### config.mk
export PLATFORM = asap7
export DESIGN_NAME = pipeline_hazard_ctrl_flat
export DESIGN_NICKNAME = d
export VERILOG_FILES = /design/src/rtl/pipeline_hazard_ctrl_pkg.sv /design/src/rtl/pipeline_hazard_ctrl_if.sv /design/src/rtl/pipeline_hazard_ctrl_load_use.sv /design/src/rtl/pipeline_hazard_ctrl.sv /design/src/flat_wrapper.sv
export SDC_FILE = /design/constraint.sdc
export NUM_CORES = 1
export LEC_CHECK = 0
export ABC_AREA = 1
export ABC_CLOCK_PERIOD_IN_PS = 377
export BUFFER_PORTS_ARGS = -buffer_cell BUFx2_ASAP7_75t_R
export CELL_PAD_IN_SITES_DETAIL_PLACEMENT = 1
export CELL_PAD_IN_SITES_GLOBAL_PLACEMENT = 1
export CORE_ASPECT_RATIO = 0.6
export CORE_MARGIN = 2.5
export CORE_UTILIZATION = 40
export CORNER = TC
export CTS_CLUSTER_DIAMETER = 20
export CTS_CLUSTER_SIZE = 40
export DETAILED_ROUTE_END_ITERATION = 6
export PLACE_DENSITY_LB_ADDON = 0.1
export SYNTH_ARGS = -nofsm -noshare
export SYNTH_HDL_FRONTEND = slang
export SYNTH_SLANG_ARGS = --single-unit
### constraint.sdc
# times in ps, capacitances in fF
create_clock -name clk -period 377 [get_ports clk]
set_input_delay 75.4 -clock clk [delete_from_list [all_inputs] [get_ports clk]]
set_output_delay 75.4 -clock clk [all_outputs]
set_load 0.5 [all_outputs]
### src/rtl/pipeline_hazard_ctrl_pkg.sv
// pipe_ctrl_pkg: shared hazard FSM encodings, excluded registers and defaults
package pipe_ctrl_pkg;
  typedef enum logic [1:0] {
    HZ_RUN      = 2'd0,
    HZ_MUL_BUSY = 2'd1,
    HZ_MEM_WAIT = 2'd2
  } hz_state_t;
  localparam logic [3:0] REG_ZERO = 4'd0;
  localparam logic [3:0] REG_PC = 4'd15;
  localparam int MUL_CYCLES_DEF = 3;
  localparam int MEM_TIMEOUT_DEF = 64;
  localparam logic [1:0] FWD_NONE = 2'd0;
  localparam logic [1:0] FWD_EX_MEM = 2'd1;
  localparam logic [1:0] FWD_MEM_WB = 2'd2;
  // R0 and R15 are never forwarded, so they never create a load-use hazard
  function automatic logic hz_reg_ok(input logic [3:0] r);
    return (r != REG_ZERO) && (r != REG_PC);
  endfunction
endpackage

### src/rtl/pipeline_hazard_ctrl_if.sv
// pipeline_hazard_ctrl_if: pipeline-side hazard inputs and stall/flush/status outputs
interface pipeline_hazard_ctrl_if #(parameter int CNT_W = 32);
  logic [3:0] id_rn;
  logic [3:0] id_rm;
  logic id_rn_used;
  logic id_rm_used;
  logic [3:0] ex_rd;
  logic ex_mem_read;
  logic ex_mul_start;
  logic ex_branch_taken;
  logic mem_busy;
  logic pc_stall;
  logic if_id_stall;
  logic if_id_flush;
  logic id_ex_stall;
  logic id_ex_flush;
  logic ex_mem_stall;
  logic ex_mem_flush;
  logic mem_wb_flush;
  logic [1:0] state;
  logic [CNT_W-1:0] stall_cnt;
  logic [CNT_W-1:0] flush_cnt;
  logic mem_timeout_err;
  modport master (
    output id_rn, id_rm, id_rn_used, id_rm_used, ex_rd, ex_mem_read, ex_mul_start,
           ex_branch_taken, mem_busy,
    input  pc_stall, if_id_stall, if_id_flush, id_ex_stall, id_ex_flush, ex_mem_stall,
           ex_mem_flush, mem_wb_flush, state, stall_cnt, flush_cnt, mem_timeout_err
  );
  modport slave (
    input  id_rn, id_rm, id_rn_used, id_rm_used, ex_rd, ex_mem_read, ex_mul_start,
           ex_branch_taken, mem_busy,
    output pc_stall, if_id_stall, if_id_flush, id_ex_stall, id_ex_flush, ex_mem_stall,
           ex_mem_flush, mem_wb_flush, state, stall_cnt, flush_cnt, mem_timeout_err
  );
endinterface

### src/rtl/pipeline_hazard_ctrl_load_use.sv
// hazard_load_use_detect: flags an ID operand that depends on the load currently in EX
module hazard_load_use_detect
  import pipe_ctrl_pkg::*;
(
  input  logic [3:0] i_id_rn,
  input  logic [3:0] i_id_rm,
  input  logic       i_id_rn_used,
  input  logic       i_id_rm_used,
  input  logic [3:0] i_ex_rd,
  input  logic       i_ex_mem_read,
  output logic       o_load_use_hazard
);
  assign o_load_use_hazard = i_ex_mem_read && hz_reg_ok(i_ex_rd) &&
                             ((i_id_rn_used && i_id_rn == i_ex_rd) ||
                              (i_id_rm_used && i_id_rm == i_ex_rd));
endmodule

### src/rtl/pipeline_hazard_ctrl.sv
// pipeline_hazard_ctrl: stall/flush sequencer for load-use, multiply, memory wait and branches
module pipeline_hazard_ctrl
  import pipe_ctrl_pkg::*;
#(
  parameter int MUL_CYCLES  = MUL_CYCLES_DEF,
  parameter int MEM_TIMEOUT = MEM_TIMEOUT_DEF,
  parameter int CNT_W       = 32
) (
  input logic clk,
  input logic rst_n,
  pipeline_hazard_ctrl_if.slave bus
);
  localparam int MUL_W = (MUL_CYCLES > 2) ? $clog2(MUL_CYCLES) : 1;
  localparam int TO_W = $clog2(MEM_TIMEOUT + 1);
  hz_state_t r_state;
  logic [MUL_W-1:0] r_mul_cnt;
  logic [TO_W-1:0] r_to_cnt;
  logic [CNT_W-1:0] r_stall_cnt;
  logic [CNT_W-1:0] r_flush_cnt;
  logic r_err;
  logic w_load_use;
  logic w_mem;
  logic w_mul;
  logic w_run;
  logic w_br;
  logic w_ldu;
  logic w_pc_stall;
  logic w_to_full;
  hazard_load_use_detect u_lu (
    .i_id_rn          (bus.id_rn),
    .i_id_rm          (bus.id_rm),
    .i_id_rn_used     (bus.id_rn_used),
    .i_id_rm_used     (bus.id_rm_used),
    .i_ex_rd          (bus.ex_rd),
    .i_ex_mem_read    (bus.ex_mem_read),
    .o_load_use_hazard(w_load_use)
  );
  // A pending multiply still owns EX on the cycle memory releases, so upstream keeps holding
  assign w_mem = rst_n && bus.mem_busy;
  assign w_mul = rst_n && !bus.mem_busy &&
                 (r_state == HZ_MUL_BUSY || (r_state == HZ_MEM_WAIT && r_mul_cnt != '0));
  assign w_run = rst_n && !bus.mem_busy && !w_mul;
  assign w_br = w_run && bus.ex_branch_taken;
  assign w_ldu = w_run && !bus.ex_branch_taken && w_load_use;
  assign w_pc_stall = w_mem || w_mul || w_ldu;
  assign w_to_full = r_to_cnt == TO_W'(MEM_TIMEOUT);
  assign bus.pc_stall = w_pc_stall;
  assign bus.if_id_stall = w_pc_stall;
  assign bus.if_id_flush = w_br;
  assign bus.id_ex_stall = w_mem || w_mul;
  assign bus.id_ex_flush = w_br || w_ldu;
  assign bus.ex_mem_stall = w_mem;
  assign bus.ex_mem_flush = w_mul;
  assign bus.mem_wb_flush = w_mem;
  assign bus.state = r_state;
  assign bus.stall_cnt = r_stall_cnt;
  assign bus.flush_cnt = r_flush_cnt;
  assign bus.mem_timeout_err = r_err;
  always_ff @(posedge clk or negedge rst_n) begin
    if (!rst_n) begin
      r_state <= HZ_RUN;
      r_mul_cnt <= '0;
      r_to_cnt <= '0;
      r_stall_cnt <= '0;
      r_flush_cnt <= '0;
      r_err <= 1'b0;
    end else begin
      r_stall_cnt <= r_stall_cnt + CNT_W'(w_pc_stall);
      r_flush_cnt <= r_flush_cnt + CNT_W'(w_br);
      if (bus.mem_busy) begin
        r_state <= HZ_MEM_WAIT;
        r_to_cnt <= w_to_full ? r_to_cnt : r_to_cnt + 1'b1;
        r_err <= r_err || w_to_full;
      end else begin
        r_to_cnt <= '0;
        if (r_state == HZ_MUL_BUSY) begin
          r_mul_cnt <= r_mul_cnt - 1'b1;
          r_state <= (r_mul_cnt == MUL_W'(1)) ? HZ_RUN : HZ_MUL_BUSY;
        end else if (w_mul) begin
          r_state <= HZ_MUL_BUSY;
        end else if (bus.ex_mul_start && MUL_CYCLES > 1) begin
          r_mul_cnt <= MUL_W'(MUL_CYCLES - 1);
          r_state <= HZ_MUL_BUSY;
        end else begin
          r_state <= HZ_RUN;
        end
      end
    end
  end
endmodule

### src/flat_wrapper.sv
// flat-port wrapper written by rule: the top's interface ports become plain ports
module pipeline_hazard_ctrl_flat import pipe_ctrl_pkg::*;
#(
  parameter int MUL_CYCLES  = MUL_CYCLES_DEF,
  parameter int MEM_TIMEOUT = MEM_TIMEOUT_DEF,
  parameter int CNT_W       = 32
)
  (clk, rst_n, bus_id_rn, bus_id_rm, bus_id_rn_used, bus_id_rm_used, bus_ex_rd, bus_ex_mem_read, bus_ex_mul_start, bus_ex_branch_taken, bus_mem_busy, bus_pc_stall, bus_if_id_stall, bus_if_id_flush, bus_id_ex_stall, bus_id_ex_flush, bus_ex_mem_stall, bus_ex_mem_flush, bus_mem_wb_flush, bus_state, bus_stall_cnt, bus_flush_cnt, bus_mem_timeout_err);
  pipeline_hazard_ctrl_if #(.CNT_W(CNT_W)) bus_i ();
  input logic clk;
  input logic rst_n;
  input wire logic [$bits(bus_i.id_rn)-1:0] bus_id_rn;
  input wire logic [$bits(bus_i.id_rm)-1:0] bus_id_rm;
  input wire logic [$bits(bus_i.id_rn_used)-1:0] bus_id_rn_used;
  input wire logic [$bits(bus_i.id_rm_used)-1:0] bus_id_rm_used;
  input wire logic [$bits(bus_i.ex_rd)-1:0] bus_ex_rd;
  input wire logic [$bits(bus_i.ex_mem_read)-1:0] bus_ex_mem_read;
  input wire logic [$bits(bus_i.ex_mul_start)-1:0] bus_ex_mul_start;
  input wire logic [$bits(bus_i.ex_branch_taken)-1:0] bus_ex_branch_taken;
  input wire logic [$bits(bus_i.mem_busy)-1:0] bus_mem_busy;
  output wire logic [$bits(bus_i.pc_stall)-1:0] bus_pc_stall;
  output wire logic [$bits(bus_i.if_id_stall)-1:0] bus_if_id_stall;
  output wire logic [$bits(bus_i.if_id_flush)-1:0] bus_if_id_flush;
  output wire logic [$bits(bus_i.id_ex_stall)-1:0] bus_id_ex_stall;
  output wire logic [$bits(bus_i.id_ex_flush)-1:0] bus_id_ex_flush;
  output wire logic [$bits(bus_i.ex_mem_stall)-1:0] bus_ex_mem_stall;
  output wire logic [$bits(bus_i.ex_mem_flush)-1:0] bus_ex_mem_flush;
  output wire logic [$bits(bus_i.mem_wb_flush)-1:0] bus_mem_wb_flush;
  output wire logic [$bits(bus_i.state)-1:0] bus_state;
  output wire logic [$bits(bus_i.stall_cnt)-1:0] bus_stall_cnt;
  output wire logic [$bits(bus_i.flush_cnt)-1:0] bus_flush_cnt;
  output wire logic [$bits(bus_i.mem_timeout_err)-1:0] bus_mem_timeout_err;
  assign bus_i.id_rn = bus_id_rn;
  assign bus_i.id_rm = bus_id_rm;
  assign bus_i.id_rn_used = bus_id_rn_used;
  assign bus_i.id_rm_used = bus_id_rm_used;
  assign bus_i.ex_rd = bus_ex_rd;
  assign bus_i.ex_mem_read = bus_ex_mem_read;
  assign bus_i.ex_mul_start = bus_ex_mul_start;
  assign bus_i.ex_branch_taken = bus_ex_branch_taken;
  assign bus_i.mem_busy = bus_mem_busy;
  assign bus_pc_stall = bus_i.pc_stall;
  assign bus_if_id_stall = bus_i.if_id_stall;
  assign bus_if_id_flush = bus_i.if_id_flush;
  assign bus_id_ex_stall = bus_i.id_ex_stall;
  assign bus_id_ex_flush = bus_i.id_ex_flush;
  assign bus_ex_mem_stall = bus_i.ex_mem_stall;
  assign bus_ex_mem_flush = bus_i.ex_mem_flush;
  assign bus_mem_wb_flush = bus_i.mem_wb_flush;
  assign bus_state = bus_i.state;
  assign bus_stall_cnt = bus_i.stall_cnt;
  assign bus_flush_cnt = bus_i.flush_cnt;
  assign bus_mem_timeout_err = bus_i.mem_timeout_err;
  pipeline_hazard_ctrl #(.MUL_CYCLES(MUL_CYCLES), .MEM_TIMEOUT(MEM_TIMEOUT), .CNT_W(CNT_W)) u_core (.clk(clk), .rst_n(rst_n), .bus(bus_i));
endmodule
==> metrics.csv, run 1 <==
stage,metric,value,unit
die,core_area,161,um^2
placed_design,dp_slack,7.78,ps
logic_synthesis,synthCells,473,
worst_setup_path,timing_worst_setup_path_type,flop to output port,
global_route,largest_net_degree_at_the_start_of_global_routing,79,
clock_tree,cts_sinks,76,
clock_tree,clock_latency,64,ps
clock_tree,ctsHtreeMaxLevel,3,
timing,final_min_period_over_clock_period,98.2,%
routing,post_drt_wl_per_cell,2.15,um
routing,drt-vias-per-instance,6.38,
cells_and_area,final_layout_size_suffix_gt1_share,33.3,%
die,floorplan.die_area,325,um^2
global_route,groute.layer.m2.usage,14.7,%
cells_and_area,area_growth_syn_to_layout,22.9,%
placed_design,post-dp-hpwl,1310,um
placed_design,gp_congestion,0.542,
timing,maxSlewHeadroom,49.1,%
worst_setup_path,worst-r2r-setup-slack,14,ps
global_route,grt_most_used_layer,M2,
worst_setup_path,timing.critical_path.from_type,flop,
logic_synthesis,synthesis_stage_register_bit_count,76,
routing,initial_drt_pass_iterations,3,
placed_design,numPortBuffers,94,
die,io-pin-count,95,
timing,layout_min_cycle_time,370,ps
timing,fin_tns_setup,0,ps
timing,grt_setup_unrepaired,true,
clock_tree,cts_clock_pin_slew_for_the_worst_setup_and_hold_paths,25,ps
timing,finalWorstSetupSlack,6.67,ps
worst_setup_path,critical_path_required,302,ps
timing,setup_violators_final,0,
min_path,hold_path.startpoint,bus_mem_busy,
timing,worst_slew_pin_slew,163,ps
worst_setup_path,crit-reg2reg-launch,u_core.bus.state[1]$_DFF_PN0_,
routing,route.antenna.remaining_nets,0,
flow_run,cap_viol_max_count,0,
min_path,hold_path_class,input port to flop,
clock_tree,cts_buffers,9,
worst_setup_path,critPathArrivalTime,295,ps
cells_and_area,finalNetCount,682,
global_route,grt_use_m4,3.34,%
global_route,m3_usage,9.56,%
global_route,first_global_vias,4284,
logic_synthesis,netlist_area,66.6,um^2
clock_tree,cts_tree,done,
die,initial_utilization,41.4,%
worst_setup_path,timing.critical_path.to_type,output port,
routing,detail_route.drc_violations,0,
cells_and_area,diodes,0,
pwr,power_density,6680,nW/um^2
pwr,peakVddDrop,2560,uV
timing,finalMaxSlewViolations,0,
die,rows,36,
timing,clock-skew-final,4.45,ps
global_route,globalRoute.totalOverflow,0,
worst_setup_path,worst_setup_path_startpoint,u_core.bus.state[1]$_DFF_PN0_,
global_route,wire_length_of_the_first_global_routing_pass,2440,um
routing,first_iter_violations,76,
logic_synthesis,ys.warnings.count,1,
clock_tree,ctsLongestPathBuffers,2,
routing,vias,4718,
pwr,power_leakage,64.5,nW
clock_tree,clk_root_buffer_cell,BUFx4,
die,die_w,21.7,um
status,status,"finished, final reports clean",
logic_synthesis,synth_cell_types,30,
logic_synthesis,syn_avg_cell_area,0.141,um^2
worst_setup_path,crit_path_max_fanout,3,
logic_synthesis,synth-seq-area-share,43.2,%
clock_tree,hold_bufs_inserted_after_cts,0,
routing,routed_wl,1590,um
global_route,grt_use_total,5.86,%
die,die_height,15.0,um
timing,timing_hold_violations_final,0,
timing,achievable-frequency,2700,MHz
-- critical path: stages (launching register included) --
cell and delay (ps):
DFFASRHQNx1 74, INVx3 16, NOR2x2 13, AOI21x1 24, NAND2x2 14, NOR2x1 14, OAI21x1 15, BUFx3 23
NAND2x2 14, BUFx3 21
-- synthesized netlist by cell type --
cell type | instances | share of area [%]
AND3x4 | 1 | 0.31
AND4x1 | 16 | 2.5
TIEHIx1 | 1 | 0.066
OA21x2 | 5 | 0.77
XOR2x2 | 59 | 14
XOR2x1 | 1 | 0.26
NAND3x2 | 2 | 0.88
BUFx2 | 3 | 0.33
INVx3 | 2 | 0.22
INVx1 | 94 | 6.2
NAND2x2 | 2 | 0.44
NOR2x1 | 47 | 6.2
OA211x2 | 1 | 0.18
NAND2x1 | 41 | 5.4
AND5x1 | 5 | 0.88
AND3x1 | 53 | 7.0
INVx2 | 2 | 0.18
AOI21x1 | 5 | 0.88
NOR2x2 | 2 | 0.44
NAND3x1 | 7 | 1.7
DFFASRHQNx1 | 76 | 43
NOR3x1 | 7 | 1.7
BUFx6f | 1 | 0.22
OAI21x1 | 5 | 0.88
AND2x2 | 17 | 2.2
OR3x1 | 3 | 0.39
OR4x1 | 3 | 0.46
AND2x4 | 1 | 0.22
AO21x1 | 7 | 0.92
XNOR2x2 | 4 | 0.96
-- flip-flops by register name, indices dropped and copies added, names as in the netlist --
name                        cells
u_core.bus.flush_cnt           32
u_core.r_to_cnt                 7
u_core.r_mul_cnt                2
u_core.bus.stall_cnt           32
u_core.bus.state                2
u_core.bus.mem_timeout_err      1
-- cell usage in the layout, fill, tap and decap left out --
cell and n:
NAND2x1 40, BUFx2 91, OR4x1 3, XOR2x2 59
OA21x2 5, INVx3 3, AND3x1 53, DFFASRHQNx1 76
NAND3x1 7, AND2x4 1, INVx1 94, AO21x1 7
XOR2x1 1, BUFx6f 2, XNOR2x2 4, BUFx10 4
NOR2x1 47, NOR3x1 7, BUFx3 14, AOI21x1 5
NOR2x2 2, NAND3x2 2, OR3x1 3, TIEHIx1 76
AND2x2 17, INVx2 2, AND3x4 1, AND4x1 16
OAI21x1 5, OA211x2 1, INVx5 2, AND5x1 5
NAND2x2 3, BUFx4 9
-- path summary, 6_finish.rpt --
path / endpoint / depth (start not counted)
worst min-delay path: u_core.bus.state[1]$_DFF_PN0_ / 2
worst max-delay path: bus_pc_stall / 9
worst min register to register: u_core.bus.stall_cnt[11]$_DFF_PN0_ / 1
max in group asynchronous: u_core.bus.state[0]$_DFF_PN0_ / 2
worst max register to register: u_core.bus.stall_cnt[19]$_DFF_PN0_ / 12
min in group asynchronous: u_core.bus.stall_cnt[28]$_DFF_PN0_ / 2
-- through the flow --
stage / instance area [um^2] / hold WS [ps] / power, W / util, % / instances
2_1_floorplan: 69.9 / 54.2 / 0.000322 / - / 548
3_3_place_gp: 79.1 / 67.6 / 0.000368 / 49.1 / 716
3_5_place_dp: 79.1 / 70.0 / 0.000370 / 49.1 / 716
4_1_cts: 81.5 / 35.7 / 0.000552 / 50.6 / 736
5_1_grt: 81.9 / 34.3 / 0.000571 / 50.8 / 739
6_report: 81.9 / 37.9 / 0.000547 / 50.8 / 739
-- layout make-up --
cell class	instances	area, um^2
clock buffers	13	1.74
fillers	1155	79.3
tie cells	76	3.32
repair buffers	107	8.15
inverters	98	4.37
clock inverters	3	0.277
multi-input cells	294	33.1
flip-flops and latches	76	28.8
well taps	72	2.10
-- where the power goes --
group | leakage (nW) | internal (W) | switching [W]
Combinational | 48.9 | 0.0000663 | 0.0000797
Sequential | 12.9 | 0.000203 | 0.0000168
Clock | 2.63 | 0.0000915 | 0.0000888
-- cells by family (layout without fill, tap and decap cells) --
logic type	Yosys count	in the layout	share of synthesized area, %
xor gates and xnor gates	64	64	15.4
and+or+nand+nor	207	207	30.6
buffers and inverters	102	221	7.11
AOI/OAI and AO/OA	23	23	3.61
other	1	76	0.0656
DFF	76	76	43.2
-- metal layers --
metal / vias to the layer above / part of all wire (%) / routed length, um
M1: 1767 / - / -
M2: 2668 / 46 / 733
M3: 222 / 40 / 637
M4: 61 / 11 / 173
M5: 0 / 2.6 / 42
M6: 0 / 0 / 0
M7: - / 0 / 0
-- timing repair --
item | in CTS | in global routing
setup endpoints to repair | 3 | 3
pin swaps | 1 | 2
setup buffers | 4 | 3
endpoints found under the hold margin | 0 | 0
gates resized for setup | 1 | 4
Power figures use the tool's default switching activity.
==> inputs of run 2 (changes only) <==
- REMOVE_ABC_BUFFERS: not set -> 1
==> run 2 against run 1 <==
Sequential power is essentially flat. Clock skew shrank 0.33 ps. Clock power shrank 12%. Die area is the same. Worst hold slack lost 1.7 ps. Non-clock buffer count shrank 1. Design area shrank 0.20%. Combinational power is essentially flat. Sequential share of layout area grew 0.069 points.
==> metrics.csv, run 2 (synthesis results as in run 1) <==
stage,metric,value,unit,change
placed_design,gp_congestion,0.555,,+2.5%
flow_run,cap_viol_max_count,0,,unchanged
die,die_w,21.7,um,unchanged
die,die_height,15.0,um,unchanged
timing,timing_hold_violations_final,0,,unchanged
cells_and_area,fillerInstances,1130,,-2.2%
worst_setup_path,timing.critical_path.to_type,output port,,
timing,clock-skew-final,4.11,ps,-0.333 ps
clock_tree,cts_clock_pin_slew_for_the_worst_setup_and_hold_paths,26,ps,about the same
cells_and_area,design_area,81.7,um^2,-0.20%
routing,vias,4662,,-1.2%
placed_design,numPortBuffers,94,,unchanged
die,floorplan.die_area,325,um^2,unchanged
routing,first_iter_violations,61,,-20%
worst_setup_path,logic_depth_of_the_worst_register_to_register_path,11,,-1
clock_tree,clk_root_buffer_cell,BUFx4,,
worst_setup_path,timing_worst_setup_path_type,flop to output port,,
timing,layout_min_cycle_time,368,ps,-1.86 ps
die,io-pin-count,95,,unchanged
cells_and_area,diodes,0,,unchanged
worst_setup_path,worst_path_largest_cell_delay,76,ps,+2 ps
worst_setup_path,crit_path_max_fanout,4,,+1
timing,grt_setup_unrepaired,true,,
timing,setup_violators_final,0,,unchanged
cells_and_area,finalNetCount,681,,-0.15%
routing,drt-vias-per-instance,6.33,,-0.92%
pwr,power_leakage,63.7,nW,-1.2%
timing,finalMaxSlewViolations,0,,unchanged
routing,routed_wl,1610,um,+1.1%
timing,maxSlewHeadroom,52.2,%,+3.1 points
worst_setup_path,path_cells,"NAND2x1, AOI21x1, BUFx6f, AO21x2, NAND2x2, BUFx3",,
cells_and_area,commonest_non_fill_non_tap_cells_in_the_layout,"INVx1 (94), BUFx2 (92), DFFASRHQNx1 (76), TIEHIx1 (76), XOR2x2 (59)",,
global_route,largest_net_degree_at_the_start_of_global_routing,79,,unchanged
clock_tree,cts_buffers,9,,unchanged
clock_tree,hold_bufs_inserted_after_cts,0,,unchanged
pwr,design_power_total,0.000525,W,-4.0%
worst_setup_path,critical_path_required,302,ps,about the same
timing,worst_slew_pin_slew,153,ps,-9.97 ps
worst_setup_path,timing.critical_path.from_type,flop,,
cells_and_area,final_layout_size_suffix_gt1_share,33.2,%,-0.050 points
clock_tree,ctsHtreeMaxLevel,3,,unchanged
timing,final_min_period_over_clock_period,97.7,%,-0.49 points
min_path,hold_path_class,input port to asynchronous set/reset pin,,
clock_tree,cts_sinks,76,,unchanged
placed_design,post_dp_cell_area,79.0,um^2,-0.11%
timing,achievable-frequency,2710,MHz,+0.50%
routing,initial_drt_pass_iterations,4,,+1
cells_and_area,area_growth_syn_to_layout,22.6,%,
clock_tree,clock_latency,64,ps,about the same
pwr,power_density,6430,nW/um^2,-3.8%
global_route,wire_length_of_the_first_global_routing_pass,2450,um,+0.49%
die,initial_utilization,41.4,%,unchanged
placed_design,post-dp-hpwl,1330,um,+1.2%
global_route,first_global_vias,4340,,+1.3%
routing,m3WireLength,658,um,+3.3%
die,rows,36,,unchanged
routing,detail_route.drc_violations,0,,unchanged
clock_tree,ctsLongestPathBuffers,2,,unchanged
global_route,globalRoute.totalOverflow,0,,unchanged
worst_setup_path,critPathArrivalTime,293,ps,-2 ps
routing,wl_m2,716,um,-2.3%
global_route,grt_use_total,5.91,%,+0.054 points
pwr,peakVddDrop,2240,uV,-12%
cells_and_area,layout.cells.most_common,INVx1,,
routing,m4_wirelength,176,um,+1.7%
routing,route.antenna.remaining_nets,0,,unchanged
clock_tree,cts_tree,done,,
die,core_area,161,um^2,unchanged
worst_setup_path,cpMaxStageDelayCell,DFFASRHQNx1,,
status,status,"finished, final reports clean",,
routing,post_drt_wl_per_cell,2.18,um,+1.4%
==> run 2: what timing repair did <==
item                                    CTS  global route
setup buffers                             4             3
pin swaps                                 3             4
endpoints found under the setup margin    3             2
gates resized for setup                   2             3
==> run 2: worst max-delay path: cells and delay by family (launching register included) <==
| family | cells | cell delay, ps |
|---|---|---|
| compound gates | 2 | 56 |
| buf+inv | 2 | 45 |
| flops | 1 | 76 |
| simple gates | 2 | 51 |
==> run 2: final cells by class <==
type                    count  area (um^2)  share of cell area (%)
clock inverters             4        0.583                   0.714
tie cells                  76         3.32                    4.07
multi-input cells         294         33.1                    40.5
inverters                  98         4.37                    5.35
well taps                  72         2.10                    2.57
flip-flops and latches     76         28.8                    35.3
clock buffers              11         1.30                    1.59
repair buffers            106         8.11                    9.92
==> run 2: final timing paths <==
kind,from,to,slack (ps)
max in group asynchronous,rst_n,u_core.bus.flush_cnt[9]$_DFF_PN0_,287
max reg2reg,u_core.r_mul_cnt[0]$_DFFE_PN0P_,u_core.bus.stall_cnt[15]$_DFF_PN0_,10
max,u_core.r_mul_cnt[0]$_DFFE_PN0P_,bus_pc_stall,9
min reg2reg,u_core.bus.stall_cnt[11]$_DFF_PN0_,u_core.bus.stall_cnt[11]$_DFF_PN0_,66
min,rst_n,u_core.bus.stall_cnt[31]$_DFF_PN0_,36
min in group clk,bus_mem_busy,u_core.bus.state[1]$_DFF_PN0_,44
==> run 2: routing by layer <==
metal	up-vias	share of wire, %	GRT usage [%]
M7	-	0	0
M6	0	0	0
M5	0	3.3	1.34
M4	64	11	3.25
M3	240	41	9.93
M2	2593	45	14.5
M1	1765	-	-
==> run 2: power by group <==
part	switching [W]	internal, W	leakage, nW
clock	0.0000894	0.0000689	2.07
combinational	0.0000788	0.0000673	48.7
sequential	0.0000172	0.000203	12.9
==> run 2: metrics by stage <==
stage	setup TNS [ps]	setup slack, ps	util (%)	hold slack, ps	instances
2_1_floorplan	0	6.63	-	54.2	544
3_3_place_gp	0	21.8	49.0	67.4	715
3_5_place_dp	0	14.7	49.0	67.7	715
4_1_cts	0	0.403	50.5	40.3	734
5_1_grt	-12.2	-2.99	50.7	39.5	737
6_report	0	8.53	50.7	36.2	737
==> inputs of run 3 (changes only) <==
==> constraint.sdc (replaced) <==
# times in ps, capacitances in fF
create_clock -name clk -period 377 [get_ports clk]
set_input_delay 18.85 -clock clk [delete_from_list [all_inputs] [get_ports clk]]
set_output_delay 18.85 -clock clk [all_outputs]
set_load 0.5 [all_outputs]
==> run 3 against run 2 <==
Die area is the same. Flip-flop and latch count is the same. Clock power is essentially flat. Combinational power about the same. Routed wire length is 2.9% higher. Design area is 0.43% lower. Non-clock buffer count is 2 lower. Via count increased by 0.79%. Clock skew grew 0.92 ps. Final cell count fell by 0.27%. Fmax grew 3.9%. Critical endpoint is now u_core.bus.stall_cnt[18]$_DFF_PN0_. Largest power group unchanged.
==> metrics.csv, run 3 (synthesis results as in run 1) <==
stage,metric,value,unit,change
placed_design,numPortBuffers,94,,unchanged
routing,wl_m2,756,um,+5.6%
timing,setup_violators_final,0,,unchanged
clock_tree,clk_root_buffer_cell,BUFx4,,
die,die_height,15.0,um,unchanged
global_route,grt_use_total,6.09,%,+0.18 points
worst_setup_path,critPathArrivalTime,401,ps,+108 ps
cells_and_area,area_growth_syn_to_layout,22.1,%,
global_route,first_global_vias,4355,,+0.35%
timing,clock-skew-final,5.03,ps,+0.921 ps
die,rows,36,,unchanged
clock_tree,clock_latency,65,ps,about the same
worst_setup_path,worst_setup_path_startpoint,u_core.bus.state[1]$_DFF_PN0_,,
timing,finalMaxSlewViolations,0,,unchanged
clock_tree,cts_tree,done,,
global_route,largest_net_degree_at_the_start_of_global_routing,79,,unchanged
worst_setup_path,critical_path_required,423,ps,+122 ps
routing,detail_route.drc_violations,0,,unchanged
worst_setup_path,worst-r2r-setup-slack,23,ps,+12 ps
timing,achievable-frequency,2820,MHz,+3.9%
routing,first_iter_violations,148,,+140%
global_route,wire_length_of_the_first_global_routing_pass,2520,um,+2.9%
clock_tree,ctsLongestPathBuffers,2,,unchanged
timing,fin_tns_setup,0,ps,unchanged
die,io-pin-count,95,,unchanged
clock_tree,ctsHtreeMaxLevel,3,,unchanged
cells_and_area,design_area,81.4,um^2,-0.43%
clock_tree,cts_clock_pin_slew_for_the_worst_setup_and_hold_paths,26,ps,about the same
placed_design,post-dp-hpwl,1350,um,+1.8%
die,die_w,21.7,um,unchanged
die,floorplan.die_area,325,um^2,unchanged
status,status,"finished, final reports clean",,
routing,routed_wl,1650,um,+2.9%
cells_and_area,finalNetCount,679,,-0.29%
routing,vias,4699,,+0.79%
routing,dr.max_layer_used,M5,,
worst_setup_path,timing.critical_path.to_type,flop,,
pwr,peakVddDrop,2380,uV,+6.6%
cells_and_area,diodes,0,,unchanged
cells_and_area,final_layout_size_suffix_gt1_share,32.7,%,-0.50 points
worst_setup_path,crit_path_max_fanout,6,,+2
timing,worst_slew_pin_slew,173,ps,+19.8 ps
global_route,globalRoute.totalOverflow,0,,unchanged
timing,final_min_period_over_clock_period,94.0,%,-3.7 points
cells_and_area,layout.cells.most_common,BUFx2,,
worst_setup_path,timing_worst_setup_path_type,flop to flop,,
routing,route.antenna.remaining_nets,0,,unchanged
clock_tree,cts_buffers,9,,unchanged
min_path,hold_path_class,input port to asynchronous set/reset pin,,
routing,post_drt_wl_per_cell,2.25,um,+3.2%
pwr,power_density,6500,nW/um^2,+1.1%
timing,maxSlewHeadroom,46.0,%,-6.2 points
die,initial_utilization,41.4,%,unchanged
timing,layout_min_cycle_time,354,ps,-14.0 ps
pwr,power_leakage,63.0,nW,-1.0%
flow_run,cap_viol_max_count,0,,unchanged
worst_setup_path,crit-reg2reg-launch,u_core.bus.state[1]$_DFF_PN0_,,
worst_setup_path,timing.critical_path.from_type,flop,,
clock_tree,cts_sinks,76,,unchanged
routing,initial_drt_pass_iterations,4,,unchanged
routing,drt-vias-per-instance,6.39,,+1.1%
routing,m4_wirelength,170,um,-3.4%
placed_design,gp_congestion,0.558,,+0.50%
timing,timing_hold_violations_final,0,,unchanged
timing,grt_setup_unrepaired,false,,
placed_design,post_dp_cell_area,78.8,um^2,-0.26%
cells_and_area,commonest_non_fill_non_tap_cells_in_the_layout,"BUFx2 (100), INVx1 (94), DFFASRHQNx1 (76), TIEHIx1 (76), XOR2x2 (59)",,
routing,m3WireLength,661,um,+0.46%
cells_and_area,fillerInstances,1152,,+1.9%
die,core_area,161,um^2,unchanged
==> run 3: worst max-delay path: stages, from the launching register on <==
cell and delay (ps):
DFFASRHQNx1 74, INVx3 16, NOR2x2 17, AOI21x1 36, NAND2x2 17, NOR2x1 15
OAI21x1 21, AOI21x1 21, BUFx3 27, AND3x1 39, NAND2x1 15, XOR2x2 34
==> run 3: metal layers <==
| layer | GRT usage, % | vias up |
|---|---|---|
| M6 | 0 | 0 |
| M2 | 15.0 | 2659 |
| M3 | 10.0 | 213 |
| M1 | - | 1760 |
| M4 | 3.50 | 67 |
| M5 | 1.54 | 0 |
| M7 | 0 | - |
==> run 3: final cells by class <==
type / count / area (um^2) / area share, %
clock buffers: 11 / 1.33 / 1.63
tie cells: 76 / 3.32 / 4.09
inverters: 98 / 4.37 / 5.38
flip-flops and latches: 76 / 28.8 / 35.4
well taps: 72 / 2.10 / 2.58
clock inverters: 4 / 0.569 / 0.699
repair buffers: 104 / 7.81 / 9.60
multi-input cells: 294 / 33.1 / 40.6
==> run 3: stage by stage <==
stage	hold WS (ps)	power (W)	setup slack [ps]	util (%)	instances
final	5.26	0.000529	22.5	50.5	735
after floorplan	-2.31	0.000319	6.63	-	544
after CTS	0.466	0.000536	23.2	50.5	734
after detailed placement	38.3	0.000371	2.51	48.9	712
after global routing	3.38	0.000550	6.20	50.5	735
after global placement	38.2	0.000370	11.0	48.9	712
==> run 3: path summary, 6_finish.rpt <==
path,to,depth (start not counted)
max,u_core.bus.stall_cnt[18]$_DFF_PN0_,11
min in group clk,u_core.r_mul_cnt[1]$_DFFE_PN0P_,4
max reg2reg,u_core.bus.stall_cnt[18]$_DFF_PN0_,11
min,u_core.bus.stall_cnt[20]$_DFF_PN0_,4
min reg2reg,u_core.bus.mem_timeout_err$_DFFE_PN0P_,2
max in group asynchronous,u_core.bus.stall_cnt[13]$_DFF_PN0_,4
==> run 3: power by group <==
part | switching [W] | internal, W
Clock | 0.0000900 | 0.0000709
Sequential | 0.0000172 | 0.000203
Combinational | 0.0000814 | 0.0000656
==> run 3: what timing repair did <==
action | CTS | global route
setup endpoints to repair | 2 | 0
hold buffers | 5 | 1
gates resized for setup | 0 | 0
endpoints found under the hold margin | 83 | 5
setup buffers | 2 | 0
